===== config.mk =====
export PLATFORM = asap7
export DESIGN_NAME = flip_sequencer
export DESIGN_NICKNAME = d
export VERILOG_FILES = /design/src/rtl/flip_pkg.sv /design/src/rtl/flip_sequencer_word_flip.sv /design/src/rtl/flip_sequencer.sv
export SDC_FILE = /design/constraint.sdc
export NUM_CORES = 1
export LEC_CHECK = 0
export ABC_AREA = 1
export BUFFER_PORTS_ARGS = -buffer_cell BUFx2_ASAP7_75t_R
export CORE_AREA = 1 1 9.4 10.5
export CORNER = TC
export CTS_BUF_LIST = BUFx2_ASAP7_75t_R
export CTS_CLUSTER_DIAMETER = 25
export DETAILED_ROUTE_END_ITERATION = 7
export DIE_AREA = 0 0 10.4 11.5
export PLACE_DENSITY = 0.89
export SLEW_MARGIN = 20
export SYNTH_ARGS = -nofsm -noshare
export SYNTH_HDL_FRONTEND = slang
export SYNTH_HIERARCHICAL = 1
export SYNTH_MINIMUM_KEEP_SIZE = 0
export SYNTH_SLANG_ARGS = --single-unit

===== constraint.sdc =====
# times in ps, capacitances in fF
create_clock -name clk -period 300 [get_ports clk]
set_input_delay 15 -clock clk [delete_from_list [all_inputs] [get_ports clk]]
set_output_delay 15 -clock clk [all_outputs]
set_load 2 [all_outputs]

===== src/rtl/flip_pkg.sv =====
// Shared definitions for the flip sequencer: sequencer state encoding and
// default lane geometry.
package flip_pkg;

   localparam int unsigned DATA_WIDTH_DEF = 8;
   localparam int unsigned WORD_BYTES_DEF = 2;

   typedef enum logic [2:0] {
      IDLE,
      ISSUE_RD,
      WAIT_RD,
      ISSUE_WR,
      WAIT_WR,
      NEXT,
      FINISH
   } state_t;

endpackage


===== src/rtl/flip_sequencer_word_flip.sv =====
// Combinational word flip: byte-lane reversal, plus bit reversal inside each
// lane when FLIP_BITREV_EN is defined.
module word_flip #(
   parameter int unsigned DATA_WIDTH = 8,
   parameter int unsigned WORD_BYTES = 2
) (
   input  logic [WORD_BYTES*DATA_WIDTH-1:0] din,
   output logic [WORD_BYTES*DATA_WIDTH-1:0] dout
);

   for (genvar i = 0; i < WORD_BYTES; i++) begin : g_lane
      for (genvar b = 0; b < DATA_WIDTH; b++) begin : g_bit
`ifdef FLIP_BITREV_EN
         assign dout[i*DATA_WIDTH + b] =
            din[(WORD_BYTES-1-i)*DATA_WIDTH + (DATA_WIDTH-1-b)];
`else
         assign dout[i*DATA_WIDTH + b] = din[(WORD_BYTES-1-i)*DATA_WIDTH + b];
`endif
      end
   end

endmodule


===== src/rtl/flip_sequencer.sv =====
// Block flip sequencer: reads words through an adapter, flips them with
// word_flip and writes them back in place. FLIP_BITREV_EN adds bit reversal.
module flip_sequencer
   import flip_pkg::*;
#(
   parameter int unsigned DATA_WIDTH = DATA_WIDTH_DEF,
   parameter int unsigned WORD_BYTES = WORD_BYTES_DEF
) (
   input  logic                             clk,
   input  logic                             rst_n,
   input  logic                             start,
   input  logic [7:0]                       start_addr,
   input  logic [7:0]                       num_words,
   output logic                             busy,
   output logic                             done,
   output logic [7:0]                       words_done,
   output logic                             st_read,
   output logic                             st_write,
   output logic [7:0]                       base_addr,
   output logic [WORD_BYTES*DATA_WIDTH-1:0] write_data,
   input  logic [WORD_BYTES*DATA_WIDTH-1:0] read_data,
   input  logic                             flip_ready,
   input  logic                             wrt_done
);

   localparam int unsigned WW        = WORD_BYTES*DATA_WIDTH;
   localparam logic [7:0]  ADDR_STEP = 8'(WORD_BYTES);

   state_t          state_q, state_d;
   logic            busy_q, busy_d;
   logic            done_q, done_d;
   logic            st_read_q, st_read_d;
   logic            st_write_q, st_write_d;
   logic [7:0]      base_addr_q, base_addr_d;
   logic [7:0]      words_done_q, words_done_d;
   logic [7:0]      remaining_q, remaining_d;
   logic [WW-1:0]   word_q, word_d;

   // Request strobes are raised on the transition into the issue states so
   // the registered strobe coincides exactly with ISSUE_RD / ISSUE_WR.
   always_comb begin
      state_d      = state_q;
      busy_d       = busy_q;
      done_d       = 1'b0;
      st_read_d    = 1'b0;
      st_write_d   = 1'b0;
      base_addr_d  = base_addr_q;
      words_done_d = words_done_q;
      remaining_d  = remaining_q;
      word_d       = word_q;
      unique case (state_q)
         IDLE: begin
            if (start && !busy_q) begin
               base_addr_d  = start_addr;
               remaining_d  = num_words;
               words_done_d = '0;
               busy_d       = 1'b1;
               if (num_words == '0) begin
                  state_d = FINISH;
               end else begin
                  state_d   = ISSUE_RD;
                  st_read_d = 1'b1;
               end
            end
         end
         ISSUE_RD: state_d = WAIT_RD;
         WAIT_RD: begin
            if (flip_ready) begin
               word_d     = read_data;
               state_d    = ISSUE_WR;
               st_write_d = 1'b1;
            end
         end
         ISSUE_WR: state_d = WAIT_WR;
         WAIT_WR: begin
            if (wrt_done) state_d = NEXT;
         end
         NEXT: begin
            words_done_d = words_done_q + 8'd1;
            remaining_d  = remaining_q - 8'd1;
            base_addr_d  = base_addr_q + ADDR_STEP;
            if (remaining_q != 8'd1) begin
               state_d   = ISSUE_RD;
               st_read_d = 1'b1;
            end else begin
               state_d = FINISH;
            end
         end
         FINISH: begin
            done_d  = 1'b1;
            busy_d  = 1'b0;
            state_d = IDLE;
         end
         default: state_d = IDLE;
      endcase
   end

   always_ff @(posedge clk or negedge rst_n) begin
      if (!rst_n) begin
         state_q      <= IDLE;
         busy_q       <= 1'b0;
         done_q       <= 1'b0;
         st_read_q    <= 1'b0;
         st_write_q   <= 1'b0;
         base_addr_q  <= '0;
         words_done_q <= '0;
         remaining_q  <= '0;
         word_q       <= '0;
      end else begin
         state_q      <= state_d;
         busy_q       <= busy_d;
         done_q       <= done_d;
         st_read_q    <= st_read_d;
         st_write_q   <= st_write_d;
         base_addr_q  <= base_addr_d;
         words_done_q <= words_done_d;
         remaining_q  <= remaining_d;
         word_q       <= word_d;
      end
   end

   // word_q only loads in WAIT_RD, so write_data is stable through WAIT_WR.
   word_flip #(
      .DATA_WIDTH (DATA_WIDTH),
      .WORD_BYTES (WORD_BYTES)
   ) u_word_flip (
      .din  (word_q),
      .dout (write_data)
   );

   assign busy       = busy_q;
   assign done       = done_q;
   assign st_read    = st_read_q;
   assign st_write   = st_write_q;
   assign base_addr  = base_addr_q;
   assign words_done = words_done_q;

endmodule


===== asap7_excerpts/config.mk =====
# From asap7/config.mk (excerpt)
# The design's config.mk overrides what is set with ?=.
export DONT_USE_CELLS          = *x1p*_ASAP7* *xp*_ASAP7*
export DONT_USE_CELLS          += SDF* ICG*
export IO_PLACER_H             ?= M4
export IO_PLACER_V             ?= M5
export MIN_ROUTING_LAYER       ?= M2
export MIN_CLK_ROUTING_LAYER   ?= M4
export MAX_ROUTING_LAYER       ?= M7

===== asap7_excerpts/tech.lef =====
# From asap7/lef/asap7_tech_1x_201209.lef (excerpt)
LAYER M1
  TYPE ROUTING ;
  DIRECTION VERTICAL ;
  PITCH 0.036 ;
  WIDTH 0.018 ;
END M1
LAYER M2
  TYPE ROUTING ;
  DIRECTION HORIZONTAL ;
  WIDTH 0.018 ;
  PITCH 0.045 0.036 ;
END M2
LAYER M3
  TYPE ROUTING ;
  DIRECTION VERTICAL ;
  PITCH 0.036 ;
  WIDTH 0.018 ;
END M3
LAYER M4
  TYPE ROUTING ;
  DIRECTION HORIZONTAL ;
  PITCH 0.048 ;
  WIDTH 0.024 ;
END M4
LAYER M5
  TYPE ROUTING ;
  DIRECTION VERTICAL ;
  PITCH 0.048 ;
  WIDTH 0.024 ;
END M5
LAYER M6
  TYPE ROUTING ;
  DIRECTION HORIZONTAL ;
  PITCH 0.064 ;
  WIDTH 0.032 ;
END M6
LAYER M7
  TYPE ROUTING ;
  DIRECTION VERTICAL ;
  PITCH 0.064 ;
  WIDTH 0.032 ;
  TYPE ROUTING ;
  DIRECTION VERTICAL ;
END M7
# From asap7/lef/asap7sc7p5t_28_R_1x_220121a.lef (excerpt)
SITE asap7sc7p5t
  CLASS CORE ;
  SIZE 0.054 BY 0.270 ;
END asap7sc7p5t

===== asap7_excerpts/setRC.tcl =====
# From asap7/setRC.tcl (excerpt)
# kohm/um and fF/um, for estimates until the routed wires are extracted.
set_layer_rc -layer M2 -resistance 4.62311E-02 -capacitance 1.84542E-01
set_layer_rc -layer M3 -resistance 3.63251E-02 -capacitance 1.53955E-01
set_layer_rc -layer M4 -resistance 2.03083E-02 -capacitance 1.89434E-01
set_layer_rc -layer M5 -resistance 1.93005E-02 -capacitance 1.71593E-01
set_layer_rc -layer M6 -resistance 1.18619E-02 -capacitance 1.76146E-01
set_layer_rc -layer M7 -resistance 1.25311E-02 -capacitance 1.47030E-01
set_wire_rc -signal -resistance 3.23151E-02 -capacitance 1.73323E-01
set_wire_rc -clock -resistance 5.13971E-02 -capacitance 1.44549E-01

===== asap7_excerpts/cells.lib =====
/* Excerpt of the cell library that the flow read, with its values unchanged. It holds, for a
   selection of cell families, the type with the most instances after synthesis (run 1). It also
   covers part of the worst setup path after layout (run 1). Delay tables are given for some arcs of
   that path. The other tables are samples, cut to their first index points. All files have the
   units and conditions of the first. Other cells, attributes and tables are omitted. */
/* asap7/lib/NLDM/asap7sc7p5t_AO_RVT_TT_nldm_211120.lib.gz */
library (asap7sc7p5t_AO_RVT_TT_nldm_211120) {
  delay_model : table_lookup;
  capacitive_load_unit (1,ff);
  leakage_power_unit : "1pW";
  time_unit : "1ps";
  voltage_unit : "1V";
  nom_temperature : 25;
  nom_voltage : 0.7;
  operating_conditions (PVT_0P7V_25C) {
    process : 1;
    temperature : 25;
    voltage : 0.7;
  }
  lu_table_template (delay_template_7x7_x1) {
    variable_1 : input_net_transition;
    variable_2 : total_output_net_capacitance;
  }
  cell (AOI21x1_ASAP7_75t_R) {
    area : 0.11664;
    pin (Y) {
      direction : output;
      function : "(!A1 * !B) + (!A2 * !B)";
      max_capacitance : 23.04;
      timing () {
        related_pin : "A2";
        timing_sense : negative_unate;
        timing_type : combinational;
        cell_rise (delay_template_7x7_x1) {
          index_1 ("5, 10, 20, 40, 80, 160, 320");
          index_2 ("0.36, 0.72, 1.44, 2.88, 5.76, 11.52, 23.04");
          values ( \
            "8.81627, 10.2534, 13.0825, 18.6841, 29.846, 52.1161, 96.6249", \
            "10.205, 11.6247, 14.4887, 20.0967, 31.2791, 53.5571, 98.0454", \
            "12.4691, 14.1163, 17.1697, 22.8172, 33.9947, 56.2696, 100.784", \
            "15.6743, 17.6764, 21.3561, 27.8388, 39.3208, 61.6117, 106.311", \
            "20.0445, 22.7222, 27.3163, 35.4464, 48.9634, 72.4076, 117.14", \
            "26.1347, 29.6034, 35.6474, 46.218, 63.007, 91.2883, 138.723", \
            "35.3782, 39.8761, 47.9934, 61.3944, 83.2175, 118.549, 175.997" \
          );
        }
      }
    }
    pin (A1) {
      direction : input;
      capacitance : 1.11252;
    }
    pin (A2) {
      direction : input;
      capacitance : 0.963289;
    }
    pin (B) {
      direction : input;
      capacitance : 1.13437;
    }
  }
}
/* asap7/lib/NLDM/asap7sc7p5t_INVBUF_RVT_TT_nldm_220122.lib.gz */
library (asap7sc7p5t_INVBUF_RVT_TT_nldm_211120) {
  cell (INVx1_ASAP7_75t_R) {
    area : 0.04374;
    leakage_power () {
      value : 51.1588;
    }
    pin (Y) {
      direction : output;
      function : "!A";
      max_capacitance : 46.08;
    }
    pin (A) {
      direction : input;
      capacitance : 0.619928;
    }
  }
}
/* asap7/lib/NLDM/asap7sc7p5t_SEQ_RVT_TT_nldm_220123.lib */
library (asap7sc7p5t_SEQ_RVT_TT_nldm_220123) {
  power_lut_template (passive_power_template_7x1) {
    variable_1 : input_transition_time;
  }
  cell (DFFASRHQNx1_ASAP7_75t_R) {
    area : 0.37908;
    leakage_power () {
      value : 288.555;
    }
    pin (QN) {
      direction : output;
      function : "IQN";
      max_capacitance : 46.08;
    }
    pin (CLK) {
      direction : input;
      capacitance : 0.462899;
      internal_power () {
        when : "(!D * !RESETN * !SETN * !QN)";
        rise_power (passive_power_template_7x1) {
          index_1 ("5, 10, 20");
          values ( \
            "0.267014, 0.264108, 0.259228" \
          );
        }
      }
    }
    pin (D) {
      direction : input;
      capacitance : 0.561679;
    }
    pin (RESETN) {
      direction : input;
      capacitance : 0.73979;
    }
    pin (SETN) {
      direction : input;
      capacitance : 1.07945;
    }
    ff (IQN,IQNN) {
      clear : "!SETN";
      clocked_on : "CLK";
      next_state : "!D";
      preset : "!RESETN";
    }
  }
}
/* asap7/lib/NLDM/asap7sc7p5t_SIMPLE_RVT_TT_nldm_211120.lib.gz */
library (asap7sc7p5t_SIMPLE_RVT_TT_nldm_211120) {
  lu_table_template (delay_template_7x7_x1) {
    variable_1 : input_net_transition;
    variable_2 : total_output_net_capacitance;
  }
  power_lut_template (power_template_7x7_x1) {
    variable_1 : input_transition_time;
    variable_2 : total_output_net_capacitance;
  }
  cell (AND3x1_ASAP7_75t_R) {
    area : 0.08748;
    leakage_power () {
      value : 100.76;
    }
    pin (Y) {
      direction : output;
      function : "(A * B * C)";
      max_capacitance : 46.08;
    }
    pin (A) {
      direction : input;
      capacitance : 0.589755;
    }
    pin (B) {
      direction : input;
      capacitance : 0.553015;
    }
    pin (C) {
      direction : input;
      capacitance : 0.55229;
    }
  }
  cell (NAND2x1_ASAP7_75t_R) {
    area : 0.08748;
    leakage_power () {
      value : 91.2355;
    }
    pin (Y) {
      direction : output;
      function : "(!A) + (!B)";
      max_capacitance : 46.08;
    }
    pin (A) {
      direction : input;
      capacitance : 0.990183;
    }
    pin (B) {
      direction : input;
      capacitance : 0.990331;
    }
  }
  cell (NOR2x1_ASAP7_75t_R) {
    area : 0.08748;
    leakage_power () {
      value : 82.0628;
    }
    pin (Y) {
      direction : output;
      function : "(!A * !B)";
      max_capacitance : 46.08;
      internal_power () {
        related_pin : "B";
        rise_power (power_template_7x7_x1) {
          index_1 ("5, 10, 20");
          index_2 ("0.72, 1.44, 2.88");
          values ( \
            "0.228081, 0.232551, 0.235763", \
            "0.22085, 0.227728, 0.229636", \
            "0.215885, 0.21955, 0.223622" \
          );
        }
      }
    }
    pin (A) {
      direction : input;
      capacitance : 1.00136;
    }
    pin (B) {
      direction : input;
      capacitance : 1.01718;
    }
  }
  cell (NOR3x2_ASAP7_75t_R) {
    area : 0.2916;
    pin (Y) {
      direction : output;
      function : "(!A * !B * !C)";
      max_capacitance : 92.16;
      timing () {
        related_pin : "C";
        timing_sense : negative_unate;
        timing_type : combinational;
        cell_fall (delay_template_7x7_x1) {
          index_1 ("5, 10, 20, 40, 80, 160, 320");
          index_2 ("1.44, 2.88, 5.76, 11.52, 23.04, 46.08, 92.16");
          values ( \
            "11.8622, 14.4889, 19.503, 29.214, 48.2655, 86.0604, 161.426", \
            "13.5551, 16.1817, 21.2708, 30.9229, 50.0331, 87.8399, 163.222", \
            "17.0159, 19.664, 24.6002, 34.3938, 53.3302, 91.0878, 166.477", \
            "22.9472, 26.1585, 31.8341, 41.7096, 60.5211, 98.3551, 173.866", \
            "31.1805, 35.5253, 42.9806, 55.1298, 74.9443, 112.677, 187.523", \
            "43.0006, 48.7849, 58.4451, 75.1206, 100.757, 142.079, 216.739", \
            "60.0577, 67.5496, 80.8447, 103.106, 137.938, 192.036, 275.657" \
          );
        }
      }
    }
    pin (A) {
      direction : input;
      capacitance : 2.66285;
    }
    pin (B) {
      direction : input;
      capacitance : 2.60414;
    }
    pin (C) {
      direction : input;
      capacitance : 2.40228;
    }
  }
}

The excerpt's cells in the synthesized netlist (run 1).
Cells by type: INVx1 (number 52, area 2.274 um^2); DFFASRHQNx1 (number 47, area 17.817 um^2); NOR2x1 (number 27, area 2.362 um^2); AND3x1 (number 23, area 2.012 um^2); NAND2x1 (number 23, area 2.012 um^2); AOI21x1 (number 18, area 2.100 um^2); NOR3x2 (number 1, area 0.292 um^2); other types (28) (number 132, area 14.303 um^2); total (number 323, area 43.171 um^2).

Slew, load and delay along the final worst setup path (run 1). Extracted parasitics: loads include the wires, and delays are computed at the effective capacitance, not at the whole load.

Kind: reg-to-reg. Launch clock arrival: 55.5 ps.

Arcs: DFFASRHQNx1 (timing arc CLK -> QN, transitions rise -> rise, wire delay to the input 0.0 ps, input slew 40.3 ps, load 0.71 fF, arc delay 61.9 ps); BUFx3 (timing arc A -> Y, transitions rise -> rise, wire delay to the input 0.1 ps, input slew 18.5 ps, load 11.54 fF, arc delay 34.1 ps); NOR3x2 (timing arc C -> Y, transitions rise -> fall, wire delay to the input 0.4 ps, input slew 39.1 ps, load 13.15 fF, arc delay 43.5 ps); AOI21x1 (timing arc B -> Y, transitions fall -> rise, wire delay to the input 1.0 ps, input slew 59.9 ps, load 12.05 fF, arc delay 71.7 ps); NOR2x1 (timing arc A -> Y, transitions rise -> fall, wire delay to the input 1.3 ps, input slew 117.3 ps, load 1.10 fF, arc delay 31.5 ps); AOI21x1 (timing arc A2 -> Y, transitions fall -> rise, wire delay to the input 0.1 ps, input slew 32.2 ps, load 1.96 fF, arc delay 21.9 ps); NOR2x2 (timing arc A -> Y, transitions rise -> fall, wire delay to the input 0.2 ps, input slew 27.0 ps, load 0.60 fF, arc delay 13.3 ps).

Arrival: 336.4 ps. Data required time: 356.1 ps. Path slack: 19.8 ps.

==> summary by stage, run 1 <==
Global route
The global routing usage summed across all routing layers is 8.66%. The layer flagged by global routing as most heavily used is M3. The wire length of the first global-routing pass is 1370 um. The total congestion overflow is 0. The global routing usage on M3 is 18.4%. In the global route stage, M4 resource usage came out at 2.31%.

The via count of the first global-routing pass is 3175. The M2 routing resource usage after global routing is 17.5%. The maximum number of pins on one net before global-route repair is 48.

Clocking
The H-tree generated during clock tree synthesis spans 2 levels. The number of clock buffers inserted by TritonCTS is 5. TritonCTS built the clock tree. The clock-pin slew of the registers on the worst-case setup and hold paths is between 40 and 50 ps.

In this run the post-CTS setup repair buffer count came out at 0. The clock reaches the later pin of the worst-skew pair after 57 ps. The number of clock sinks seen by CTS is 47. The number of gates resized after CTS was 0.

The cell at the root of the clock tree is BUFx2_ASAP7_75t_R. The buffer levels on the longest clock path is 2.

Die
The horizontal die dimension is 10.4 um. The number of standard-cell rows in the floorplan is 34. For this design the top-level I/O count stands at 73. The initial utilization of the core area, before any placement, comes to 56.2%. The core area is a little under 80 sq um.

The die is ~12 um tall. The total die area is 120 sq um.

Yosys
The synthesis warning total is 33. Sorting the synthesized cells by how often they occur yields INVx1_ASAP7_75t_R (52), DFFASRHQNx1_ASAP7_75t_R (47), NOR2x1_ASAP7_75t_R (27). The top cell type by area accounts for 41.3% of the synthesized area. The share of the yosys chip area belonging to registers is 41.3%. Sorting the synthesized cells by area gives the leading types as DFFASRHQNx1_ASAP7_75t_R (41%), NOR2x1_ASAP7_75t_R (5.5%), INVx1_ASAP7_75t_R (5.3%). The most common cell in the synthesized netlist is INVx1_ASAP7_75t_R. The number of standard cells after synthesis is 323. The area of the mapped netlist is 43.2 sq um. After synthesis the netlist holds a flip-flop and latch count of 47. After synthesis, the mean cell area works out to 0.134 sq um. After synthesis, the share of flip-flops with an asynchronous set or reset is between 90% and 100%. The number of different library cells used by synthesis comes to 35. Among all flip-flop cells after synthesis, the most frequent one is DFFASRHQNx1_ASAP7_75t_R.

The biggest area contributor in the post-synthesis netlist is DFFASRHQNx1_ASAP7_75t_R.

Routing
The detailed router placed between 3000 and 4000 vias in this run. After detailed routing, the average wire length per cell comes to approximately 1.5 um. The detailed-route vias per instance is around 5.8. The detailed-route DRC error count is 0. The number of iterations in the first detailed-routing pass is 4.

The first routing iteration left 38 violations. The count of nets left with antenna violations once routing finished came out at 0. Summed over all layers, the routed wires come to 843 um.

Setup path
The cell type group with the largest total delay on the critical path is compound AO/OA/AOI/OAI gates. The arrival time of the worst setup path is 336 ps. Among all stages on the critical path, the largest delay is contributed by AOI21x1_ASAP7_75t_R.

The combined buffer and inverter count along the critical path is 1. The category of the worst setup path capture point is a register. The critical path goes through BUFx3 -> NOR3x2 -> AOI21x1 -> NOR2x1 -> AOI21x1 -> NOR2x2.

The type of element launching the critical path is a register. The maximum net fanout on the critical path is 13. The largest single stage delay on the critical path is 72 ps. The dominant cell type by count on the critical path is AOI21x1_ASAP7_75t_R. The critical path data required time is 356 ps.

The critical path in this run is classified as reg -> reg.

Place
The final estimated routing congestion in global placement is 0.571. In this run the tool buffered the top-level ports with 72 buffer cells. In this run the cell area measured after placement is 50.5 sq um. Summed over all nets, the half-perimeter wirelength after detailed placement is 598 um.

Timing
Between clock sinks in the finished design, the worst skew comes to approximately 6.7 ps. Dividing the final minimum period by the clock period gives around 93%. The final hold violation count is 0. The maximum operating frequency is 3570 MHz.

The final count of pins violating max slew is 0. The transition time at the pin with the least slew margin is roughly 200 ps. The count of endpoints failing setup in the final report is 0. The minimum clock period is 280 ps. After routing, the total negative slack on setup checks comes to 0 ps. The tightest slew margin relative to the limit is between 30% and 40%. Setup repair after global routing left no endpoint under its margin.

Run
The number of violations of the max-capacitance limit is 0.

Power
The design draws 1010 uW. The leakage power of the design is roughly 0.038 uW. Combinational logic is responsible for 59.0% of the overall power. The net switching power of the design is 456 uW.

Registers are responsible for between 30% and 40% of the overall power. In this run the power density over the cells is between 15000 and 20000 nW/um^2. The worst-case IR drop observed on VDD is slightly below 5 mV.

The clock power share is 7.9%. Of the total power, the share spent switching nets is a little under half. The internal portion of the total power is 550 uW.

Run status
The flow ran to the end, and the final reports show no timing, DRC or antenna violations.

Finish
The net count of the finished layout is 521. The total of fill cells in the finished design is roughly 400. The growth of design area from synthesis to finish is 27.7%.

The fraction of layout instances using a drive strength above 1 is 39.2%. The final non-filler cell area is 55.1 sq um. The number of antenna diodes in the final layout is 0.

Min path
The worst hold path belongs to the class in -> reg.
## timing repair
| item | in CTS | in global routing |
|---|---|---|
| hold buffers | 45 | 11 |
| endpoints found under the hold margin | 71 | 11 |
| setup endpoints to repair | 0 | 0 |
## cell families (layout without fill, tap and decap cells)
family	after synthesis	count (layout)	share of synthesized area [%]
AOI/OAI and AO/OA	80	80	20.3
xor gates and xnor gates	3	3	1.11
buffers and inverters	87	203	13.0
DFF	47	47	41.3
other	1	47	0.101
and+or+nand+nor	105	105	24.2
## tightest hold or removal path: cells and delay by family
| kind | cells | cell delay, ps |
|---|---|---|
| simple gates | 1 | 20 |
| compound gates | 1 | 9 |
| buf+inv | 3 | 40 |
## power by group through the flow
stage / clock network (uW) / logic (uW) / registers (uW)
after floorplan: 0 / 511 / 339
after global placement: 0 / 573 / 339
after detailed placement: 0 / 581 / 340
after CTS: 81.0 / 593 / 333
after global routing: 85.9 / 623 / 339
final: 79.5 / 594 / 334
## cells in the final DEF, fill, tap and decap left out
cell type / count
XNOR2x2_ASAP7_75t_R: 1
BUFx2_ASAP7_75t_R: 133
NOR2x1_ASAP7_75t_R: 27
NAND2x1_ASAP7_75t_R: 23
AND2x2_ASAP7_75t_R: 13
NOR2x2_ASAP7_75t_R: 3
OR2x2_ASAP7_75t_R: 1
NOR3x1_ASAP7_75t_R: 4
AOI22x1_ASAP7_75t_R: 3
INVx2_ASAP7_75t_R: 5
OR3x1_ASAP7_75t_R: 3
INVx8_ASAP7_75t_R: 2
NOR3x2_ASAP7_75t_R: 1
AO22x2_ASAP7_75t_R: 1
DFFASRHQNx1_ASAP7_75t_R: 47
OA21x2_ASAP7_75t_R: 3
BUFx3_ASAP7_75t_R: 8
XOR2x2_ASAP7_75t_R: 2
OAI22x1_ASAP7_75t_R: 2
INVx1_ASAP7_75t_R: 52
NAND3x1_ASAP7_75t_R: 3
AO21x2_ASAP7_75t_R: 10
NAND3x2_ASAP7_75t_R: 1
AOI21x1_ASAP7_75t_R: 18
NAND2x2_ASAP7_75t_R: 3
AO22x1_ASAP7_75t_R: 3
INVx3_ASAP7_75t_R: 2
AO21x1_ASAP7_75t_R: 22
AND3x1_ASAP7_75t_R: 23
TIEHIx1_ASAP7_75t_R: 47
AOI211x1_ASAP7_75t_R: 1
BUFx6f_ASAP7_75t_R: 1
OAI21x1_ASAP7_75t_R: 17
## through the flow
| step | hold WS (ps) | worst slack (ps) | instances | util (%) |
|---|---|---|---|---|
| 5_1_grt | 0.247 | 8.49 | 553 | 71.7 |
| 3_5_place_dp | 38.2 | 24.1 | 489 | 65.7 |
| 4_1_cts | 0.175 | 19.9 | 542 | 70.7 |
| 2_1_floorplan | -6.16 | 48.1 | 369 | - |
| 6_report | 2.87 | 19.8 | 553 | 71.7 |
| 3_3_place_gp | 37.8 | 26.4 | 489 | 65.7 |
## flip-flops by register name (all words and copies together), names as in the netlist
| register | cells |
|---|---|
| base_addr | 8 |
| busy | 1 |
| done | 1 |
| remaining_q | 8 |
| st_read | 1 |
| st_write | 1 |
| state_q | 3 |
| word_q | 16 |
| words_done | 8 |
## worst paths after layout
kind | end | slack [ps] | cells past startpoint | start
max | base_addr[7] | 20 | 6 | state_q[0]
min | base_addr[2] | 3 | 5 | start_addr[2]
max reg2reg | base_addr[7] | 20 | 6 | state_q[0]
min reg2reg | busy | 59 | 1 | busy
max in group asynchronous | base_addr[0] | 249 | 2 | rst_n
min in group asynchronous | busy | 7 | 2 | rst_n
## final cells by class
cell class                      count  area, sq um  area share, %
Clock inverter                      3        0.190          0.344
Inverter                           58         2.81           5.11
Tie cell                           47         2.06           3.73
Clock buffer                        5        0.365          0.661
Multi-Input combinational cell    188         19.7           35.8
Sequential cell                    47         17.8           32.3
Tap cell                           68         1.98           3.60
Timing Repair Buffer              137         10.2           18.5
## layer usage
layer  up-vias  routed length (um)
M1        1278                   -
M5           0                  55
M3         207                 446
M7           -                   0
M2        1690                 267
M6           0                   0
M4          53                  74
Power figures use the tool's default switching activity.
==> run 2: changes to the inputs <==
--- a/config.mk
+++ b/config.mk
@@ -7,16 +7,14 @@
 export LEC_CHECK = 0
 export ABC_AREA = 1
 export BUFFER_PORTS_ARGS = -buffer_cell BUFx2_ASAP7_75t_R
-export CORE_AREA = 1 1 9.4 10.5
+export CORE_AREA = 1 1 9.4 10.4
 export CORNER = TC
 export CTS_BUF_LIST = BUFx2_ASAP7_75t_R
 export CTS_CLUSTER_DIAMETER = 25
 export DETAILED_ROUTE_END_ITERATION = 7
-export DIE_AREA = 0 0 10.4 11.5
+export DIE_AREA = 0 0 10.4 11.4
 export PLACE_DENSITY = 0.89
 export SLEW_MARGIN = 20
 export SYNTH_ARGS = -nofsm -noshare
 export SYNTH_HDL_FRONTEND = slang
-export SYNTH_HIERARCHICAL = 1
-export SYNTH_MINIMUM_KEEP_SIZE = 0
 export SYNTH_SLANG_ARGS = --single-unit
==> run 2 against run 1 <==
  * Maximum frequency down 3.0%
  * Sequential share of layout area down 0.13 points
  * Sequential power up 8.1%
  * Synthesized cell count down 6.5%
  * Synthesized area down 2.1%
  * Non-clock buffer count up 7
  * Clock skew up 0.96 ps
  * Cell count up 0.18%
==> summary by stage, run 2 <==
Run
The number of violations of the max-capacitance limit is 0 (unchanged).

Timing
Setup repair after global routing left no endpoint under its margin. The transition time at the pin with the least slew margin is 209 ps (+4.55 ps). The tightest slew margin relative to the limit came to 34.8% (-1.4 points). The count of endpoints failing setup in the final report is 0 (unchanged). The final count of pins violating max slew is 0 (unchanged). The maximum operating frequency is 3460 MHz (-3.0%). The summed negative setup slack over all endpoints was 0 ps (unchanged). The final hold violation count is 0 (unchanged).

The worst setup slack after layout is 11.2 ps (-8.58 ps). The minimum clock period is 289 ps (+8.58 ps). The final clock period utilization by the worst path came to 96.3% (+2.9 points).

The maximum clock skew at final layout was 7.70 ps (+0.961 ps).

Finish
In the layout the commonest cells are BUFx2_ASAP7_75t_R (141), NOR2x1_ASAP7_75t_R (51), INVx1_ASAP7_75t_R (48). From synthesis to final layout, the design area changed by 30.9%. The leading cell type in the layout, fill and taps excluded is BUFx2_ASAP7_75t_R.

The number of diodes added for antenna fixing came to 0 (unchanged). The number of flip-flops under the largest register name is 16 (unchanged). More flip-flops sit in one register than any other, and that register is word_q. The end-of-flow core utilization is 72.0% (+0.28 points). The fraction of layout instances using a drive strength above 1 is 41.2% (+2.0 points). The number of nets in the layout is 522 (+0.19%).

Run status
The run finished with clean final reports.

Yosys
The number of different library cells in the post-synthesis netlist came to 33 (-5.7%). The share of the yosys chip area belonging to registers is 42.2% (+0.88 points). The synthesis warning total came to 1 (-97%). The top flip-flop cell by instance count after synthesis is DFFASRHQNx1_ASAP7_75t_R. The area share of the leading cell type in the synthesized netlist was 42.2% (+0.88 points). The area of the mapped netlist is 42.3 sq um (-2.1%).

The largest area contributor in the netlist is DFFASRHQNx1_ASAP7_75t_R. In the post-synthesis netlist, the biggest area contributors are DFFASRHQNx1_ASAP7_75t_R (42%), NOR2x1_ASAP7_75t_R (11%), AOI21x1_ASAP7_75t_R (5.8%). The total of flip-flops plus latches after synthesis is 47 (unchanged). The post-synthesis average cell area is 0.140 sq um (+4.7%). Yosys instantiated no cell more often than NOR2x1_ASAP7_75t_R.

The share of flip-flops with an asynchronous set or reset after synthesis is 100% (unchanged). The number of standard cells after synthesis is 302 (-6.5%). Ranked by instance count, the synthesized netlist is headed by NOR2x1_ASAP7_75t_R (51), INVx1_ASAP7_75t_R (48), DFFASRHQNx1_ASAP7_75t_R (47).

Clocking
The clock insertion delay at the later pin of the skew report was 58 ps (about the same). The clock-pin slew of the registers on the worst-case setup and hold paths came to 40 ps (-5 ps). The cell at the root of the clock tree is BUFx2_ASAP7_75t_R. The number of clock buffers inserted by TritonCTS came to 5 (unchanged). The number of clock sinks seen by CTS was 47 (unchanged). TritonCTS built the clock tree.

The buffer levels on the longest clock path is 2 (unchanged). The count of H-tree levels built during CTS came to 2 (unchanged).

Setup path
Among all stages on the critical path, the largest delay is contributed by DFFASRHQNx1_ASAP7_75t_R. The arrival time of the worst setup path is 332 ps (-4 ps). The category of the worst setup path capture point is a register. The type of element launching the critical path is a register. The classification of the worst setup path is reg -> reg. The worst reg-to-reg setup slack is 11 ps (-9 ps). The maximum net fanout on the critical path is 15 (+2). The combined buffer and inverter count along the critical path was 2 (+1). The cell family contributing the most delay on the critical path is flip-flops. The longest individual stage delay on the worst path was 101 ps (+30 ps). The signal on the critical path passes through INVx4 -> NOR3x2 -> BUFx3 -> NAND2x1 -> NAND2x1 -> NOR3x1 -> NOR2x2. The critical path data required time is 343 ps (-13 ps). The most numerous cell type found on the critical path is NAND2x1_ASAP7_75t_R.

Global route
The total congestion overflow came to 0 (unchanged). The via count of the first global-routing pass is 3113 (-2.0%). The global routing usage summed across all routing layers is 8.97% (+0.31 points). The maximum number of pins on one net before global-route repair is 48 (unchanged). The wire length of the first global-routing pass is 1430 um (+4.1%).

Power
The total power of the final layout is 972 uW (-3.4%). The leakage power of the design came to 0.0386 uW (+1.2%). The power per unit of standard cell area is 17600 nW/um^2 (-3.8%). The worst ir drop on vdd is 4.97 mV (+2.0%).

Die
The total die area is 119 sq um (-0.87%). The starting density of the core was 55.0% (-1.2 points). The core area came to 76.8 sq um (unchanged).

The number of top-level pins came to 73 (unchanged). The vertical extent of the die is 11.4 um (-0.87%). The horizontal die dimension is 10.4 um (unchanged). The number of standard-cell rows in the floorplan is 34 (unchanged).

Place
The detailed placement HPWL is 596 um (-0.32%). The count of port buffers added during placement is 72 (unchanged). The pre-CTS worst setup slack is 7.02 ps (-17.1 ps). The final estimated routing congestion in global placement is 0.532 (-6.7%).

Routing
The post-detailed-route count of antenna-violating nets is 0 (unchanged). The number of iterations in the first detailed-routing pass came to 2 (-2). The post-detailed-routing wire length is 830 um (-1.5%). The detailed-route vias per instance was 5.64 (-3.3%). The number of vias in the routed layout is 3127 (-3.1%). The detailed-route DRC error count was 0 (unchanged).

The routed wire length per instance is 1.50 um (-1.7%). The initial detailed-routing violation count is 62 (+63%).

Min path
The worst hold-check path type is in -> reg.
run 2: cells by family (layout without fill, tap and decap cells):
family,count (synthesis),after routing,synth area share [%]
AO/OA/AOI/OAI,79,79,20.8
XOR/XNOR,3,3,1.14
buffers and inverters,66,204,11.0
flip-flops,47,47,42.2
other,1,47,0.103
AND/OR/NAND/NOR,106,106,24.8
run 2: path summary, 6_finish.rpt:
kind,from,endpoint,cells after the start
setup / recovery,state_q[1],base_addr[7],7
min in group asynchronous,rst_n,words_done[5],2
hold reg to reg,remaining_q[2],remaining_q[2],1
hold / removal,flip_ready,state_q[1],5
max in group asynchronous,rst_n,done,2
setup reg to reg,state_q[1],base_addr[7],7
run 2: power breakdown:
part           total [uW]  switching (uW)  leakage, uW  internal (uW)
registers             361            77.5      0.00787            284
logic                 532             295       0.0303            237
clock network        79.0            58.8     0.000520           20.3
total                 972             432       0.0386            541
run 2: area by class of cell:
class,instances,area (sq um)
clock inverter,3,0.190
fill,346,21.5
inverter,52,2.42
timing repair buffer,144,10.7
sequential,47,17.8
tap,68,1.98
clock buffer,5,0.365
tie,47,2.06
multi-input combinational,188,19.8
run 2: through the flow:
stage | std cells | instance area (sq um) | hold WS [ps]
after floorplan | 348 | 44.3 | -6.16
final | 554 | 55.3 | 0.617
after global placement | 481 | 50.0 | 37.7
after CTS | 550 | 55.0 | 0.0843
after detailed placement | 481 | 50.0 | 38.0
after global routing | 554 | 55.3 | 0.750
run 2: worst register-to-register path, stage delays in order, from the launching register on:
cell and delay [ps]:
DFFASRHQNx1_ASAP7_75t_R 101, INVx4_ASAP7_75t_R 25, NOR3x2_ASAP7_75t_R 34, BUFx3_ASAP7_75t_R 46
NAND2x1_ASAP7_75t_R 18, NAND2x1_ASAP7_75t_R 18, NOR3x1_ASAP7_75t_R 22, NOR2x2_ASAP7_75t_R 12
run 2: what timing repair did:
item	CTS	global route
hold buffers	61	3
gates resized for setup	0	0
setup buffers	0	1
endpoints found under the hold margin	71	3
setup endpoints to repair	0	1
run 2: metal layers:
metal / global-route usage [%] / up-vias / wire, um
M7: 0 / - / 0
M6: 0 / 0 / 0
M5: 2.34 / 0 / 29
M4: 2.79 / 39 / 79
M3: 19.7 / 188 / 437
M2: 18.6 / 1642 / 284
M1: - / 1258 / -
==> run 3: changes to the inputs <==
--- a/config.mk
+++ b/config.mk
@@ -7,13 +7,13 @@
 export LEC_CHECK = 0
 export ABC_AREA = 1
 export BUFFER_PORTS_ARGS = -buffer_cell BUFx2_ASAP7_75t_R
-export CORE_AREA = 1 1 9.4 10.4
+export CORE_AREA = 1 1 12.5 13.8
 export CORNER = TC
 export CTS_BUF_LIST = BUFx2_ASAP7_75t_R
 export CTS_CLUSTER_DIAMETER = 25
 export DETAILED_ROUTE_END_ITERATION = 7
-export DIE_AREA = 0 0 10.4 11.4
-export PLACE_DENSITY = 0.89
+export DIE_AREA = 0 0 13.5 14.8
+export PLACE_DENSITY = 0.57
 export SLEW_MARGIN = 20
 export SYNTH_ARGS = -nofsm -noshare
 export SYNTH_HDL_FRONTEND = slang
==> run 3 against run 2 <==
  * Cell area grew 5.2%
  * Non-clock buffer count grew 24
  * Largest cell class unchanged
  * The run now ends with negative hold slack unresolved
  * Utilization shrank 32 points
  * Critical path depth shrank 1
==> summary by stage, run 3 (synthesis gave the netlist of run 2 again) <==
Clocking
The count of H-tree levels built during CTS was 2 (unchanged). The cell at the root of the clock tree is BUFx2_ASAP7_75t_R. The clock-pin slew of the registers on the worst-case setup and hold paths is 44 ps (+4 ps). The number of clock buffers inserted by TritonCTS was 5 (unchanged). The number of clock sinks seen by CTS is 47 (unchanged). The clock tree from TritonCTS is built. The buffer levels on the longest clock path is 2 (unchanged).

The clock insertion delay at the later pin of the skew report is 60 ps (+2 ps). The number of gates resized after CTS is 0 (unchanged).

Run status
The checks that failed: negative hold slack. The run finished, with violations left.

Routing
The M3 wire length is 421 um (-3.7%). The number of vias in the routed layout is 3246 (+3.8%). The detailed-route vias per instance came to 5.37 (-4.8%). The M4 wire length is 80 um (+1.3%). The number of iterations in the first detailed-routing pass is 3 (+1). The detailed-routing wirelength on M2 was 345 um (+21%). The post-detailed-route count of antenna-violating nets was 0 (unchanged).

The detailed-route DRC error count is 0 (unchanged). The initial detailed-routing violation count is 27 (-56%). The post-detailed-routing wire length is 879 um (+5.9%).

The routed wire length per instance is 1.46 um (-2.9%).

Timing
The worst setup slack after layout came to 11.1 ps (-0.148 ps). The final clock period utilization by the worst path is 96.3% (about the same). The tightest slew margin relative to the limit is 25.5% (-9.3 points). The minimum clock period is 289 ps (+0.148 ps).

The transition time at the pin with the least slew margin is 238 ps (+29.7 ps). The count of endpoints failing setup in the final report was 0 (unchanged). The summed negative setup slack over all endpoints is 0 ps (unchanged). Setup repair after global routing left no endpoint under its margin. The maximum clock skew at final layout came to 7.38 ps (-0.319 ps). The final count of pins violating max slew was 0 (unchanged).

The final worst hold slack is -0.276 ps (-0.893 ps). The maximum operating frequency was 3460 MHz (about the same). The final hold violation count is 4 (+4).

Finish
Leaving out fill and tap cells, the most frequent cell in the layout is BUFx2_ASAP7_75t_R. The number of nets in the layout is 546 (+4.6%). The area taken by flip-flops and latches is 17.8 sq um (unchanged). The final non-filler cell area is 58.2 sq um (+5.2%).

The number of flip-flops under the largest register name is 16 (unchanged). The fraction of layout instances using a drive strength above 1 was 43.9% (+2.8 points). The area used by multi-input combinational logic is 19.8 sq um (unchanged). The end-of-flow core utilization was 40.1% (-32 points). The top cell types in the final layout, fill and taps aside, are BUFx2_ASAP7_75t_R (161), NOR2x1_ASAP7_75t_R (51), INVx1_ASAP7_75t_R (48). The total of fill cells in the finished design was 742 (+110%). The number of diodes added for antenna fixing is 0 (unchanged). Counting flops per register, the top entry is word_q.

Relative to the synthesized area, the layout overhead comes to 37.7%.

Setup path
The combined buffer and inverter count along the critical path is 2 (unchanged). The critical path goes through NAND3x2 -> OAI21x1 -> BUFx6f -> OAI21x1 -> AO21x1 -> BUFx2. The maximum net fanout on the critical path is 6 (-9). The cell type group with the largest total delay on the critical path is flip-flops.

The type of element launching the critical path is a register. Among the stages of the critical path, the cell type that occurs most often is OAI21x1_ASAP7_75t_R. The longest individual stage delay on the worst path is 97 ps (-4 ps). The critical path data required time is 346 ps (+2 ps). The slowest library cell on the worst path is DFFASRHQNx1_ASAP7_75t_R. The cell depth of the worst setup path is 6 (-1). The arrival time of the worst setup path is 335 ps (+3 ps). The category of the worst setup path capture point is a register. The depth of the most critical reg-to-reg path is 6 (-1).

The classification of the worst setup path is reg -> reg.

Die
The number of standard-cell rows in the floorplan is 47 (+38%). The core area came to 145 sq um (+89%). The total die area is 200 sq um (+69%).

The vertical extent of the die is 14.8 um (+30%). The starting density of the core is 29.1% (-26 points). The horizontal die dimension is 13.5 um (+30%). The number of top-level pins is 73 (unchanged).

Power
The total power of the final layout was 1010 uW (+3.6%). The worst ir drop on vdd is 2.98 mV (-40%). The leakage power of the design is 0.0416 uW (+7.6%). The power per unit of standard cell area came to 17300 nW/um^2 (-1.5%).

Global route
The via count of the first global-routing pass is 3154 (+1.3%). The maximum number of pins on one net before global-route repair is 48 (unchanged). The wire length of the first global-routing pass came to 1430 um (+0.49%). The total congestion overflow is 0 (unchanged). The global routing usage summed across all routing layers is 5.62% (-3.4 points).

Place
The detailed placement HPWL is 634 um (+6.4%). The count of port buffers added during placement came to 72 (unchanged). The final estimated routing congestion in global placement came to 0.524 (-1.6%). The total cell area at the placement stage is 50.9 sq um (+1.9%). The pre-CTS worst setup slack came to -1.81 ps (-8.84 ps).

Min path
The tightest min-delay check is of the in -> async type.

Run
The number of violations of the max-capacitance limit is 0 (unchanged).
-- run 3: changes by cell type in the layout (fill, tap and decap cells not counted) --
| cell | change |
|---|---|
| BUFx6f_ASAP7_75t_R | +5 |
| BUFx3_ASAP7_75t_R | -1 |
| BUFx2_ASAP7_75t_R | +20 |
-- run 3: layer usage --
layer,vias to the layer above,part of all wire (%),GRT usage (%)
M7,-,0,0
M6,0,0,0
M5,0,3.5,1.91
M4,31,9.1,2.34
M3,140,48,11.0
M2,1769,39,12.2
M1,1306,-,-
-- run 3: final timing paths --
path                                  end         start  slack (ps)
max                          base_addr[1]    state_q[0]          11
min                             word_q[9]         rst_n        -0.3
max reg2reg                  base_addr[1]    state_q[0]          11
min reg2reg                          busy          busy          59
max in group asynchronous    base_addr[5]         rst_n         237
min in group clk           remaining_q[3]  num_words[3]           3
-- run 3: timing repair --
item,4_1_cts,5_1_grt
endpoints found under the setup margin,3,1
setup buffers,2,3
hold endpoints to repair,74,9
hold buffers,75,9
-- run 3: report_power, final --
| group | total [uW] | internal, uW | switching, uW |
|---|---|---|---|
| Clock | 81.5 | 20.2 | 61.3 |
| Sequential | 358 | 284 | 74.5 |
| Combinational | 568 | 264 | 304 |
| Total | 1010 | 567 | 440 |
-- run 3: stage by stage --
step | hold WS (ps) | instances
6_report | -0.276 | 604
5_1_grt | 0.374 | 604
4_1_cts | 0.0980 | 592
3_5_place_dp | 38.0 | 507
3_3_place_gp | 37.8 | 507
2_1_floorplan | -6.16 | 348
-- run 3: layout make-up --
class                      instances  share of cell area [%]
clock buffer                       5                   0.626
clock inverter                     3                   0.326
inverter                          52                    4.16
multi-input combinational        188                    34.0
sequential                        47                    30.6
tap                               94                    4.71
tie                               47                    3.53
timing repair buffer             168                    22.0
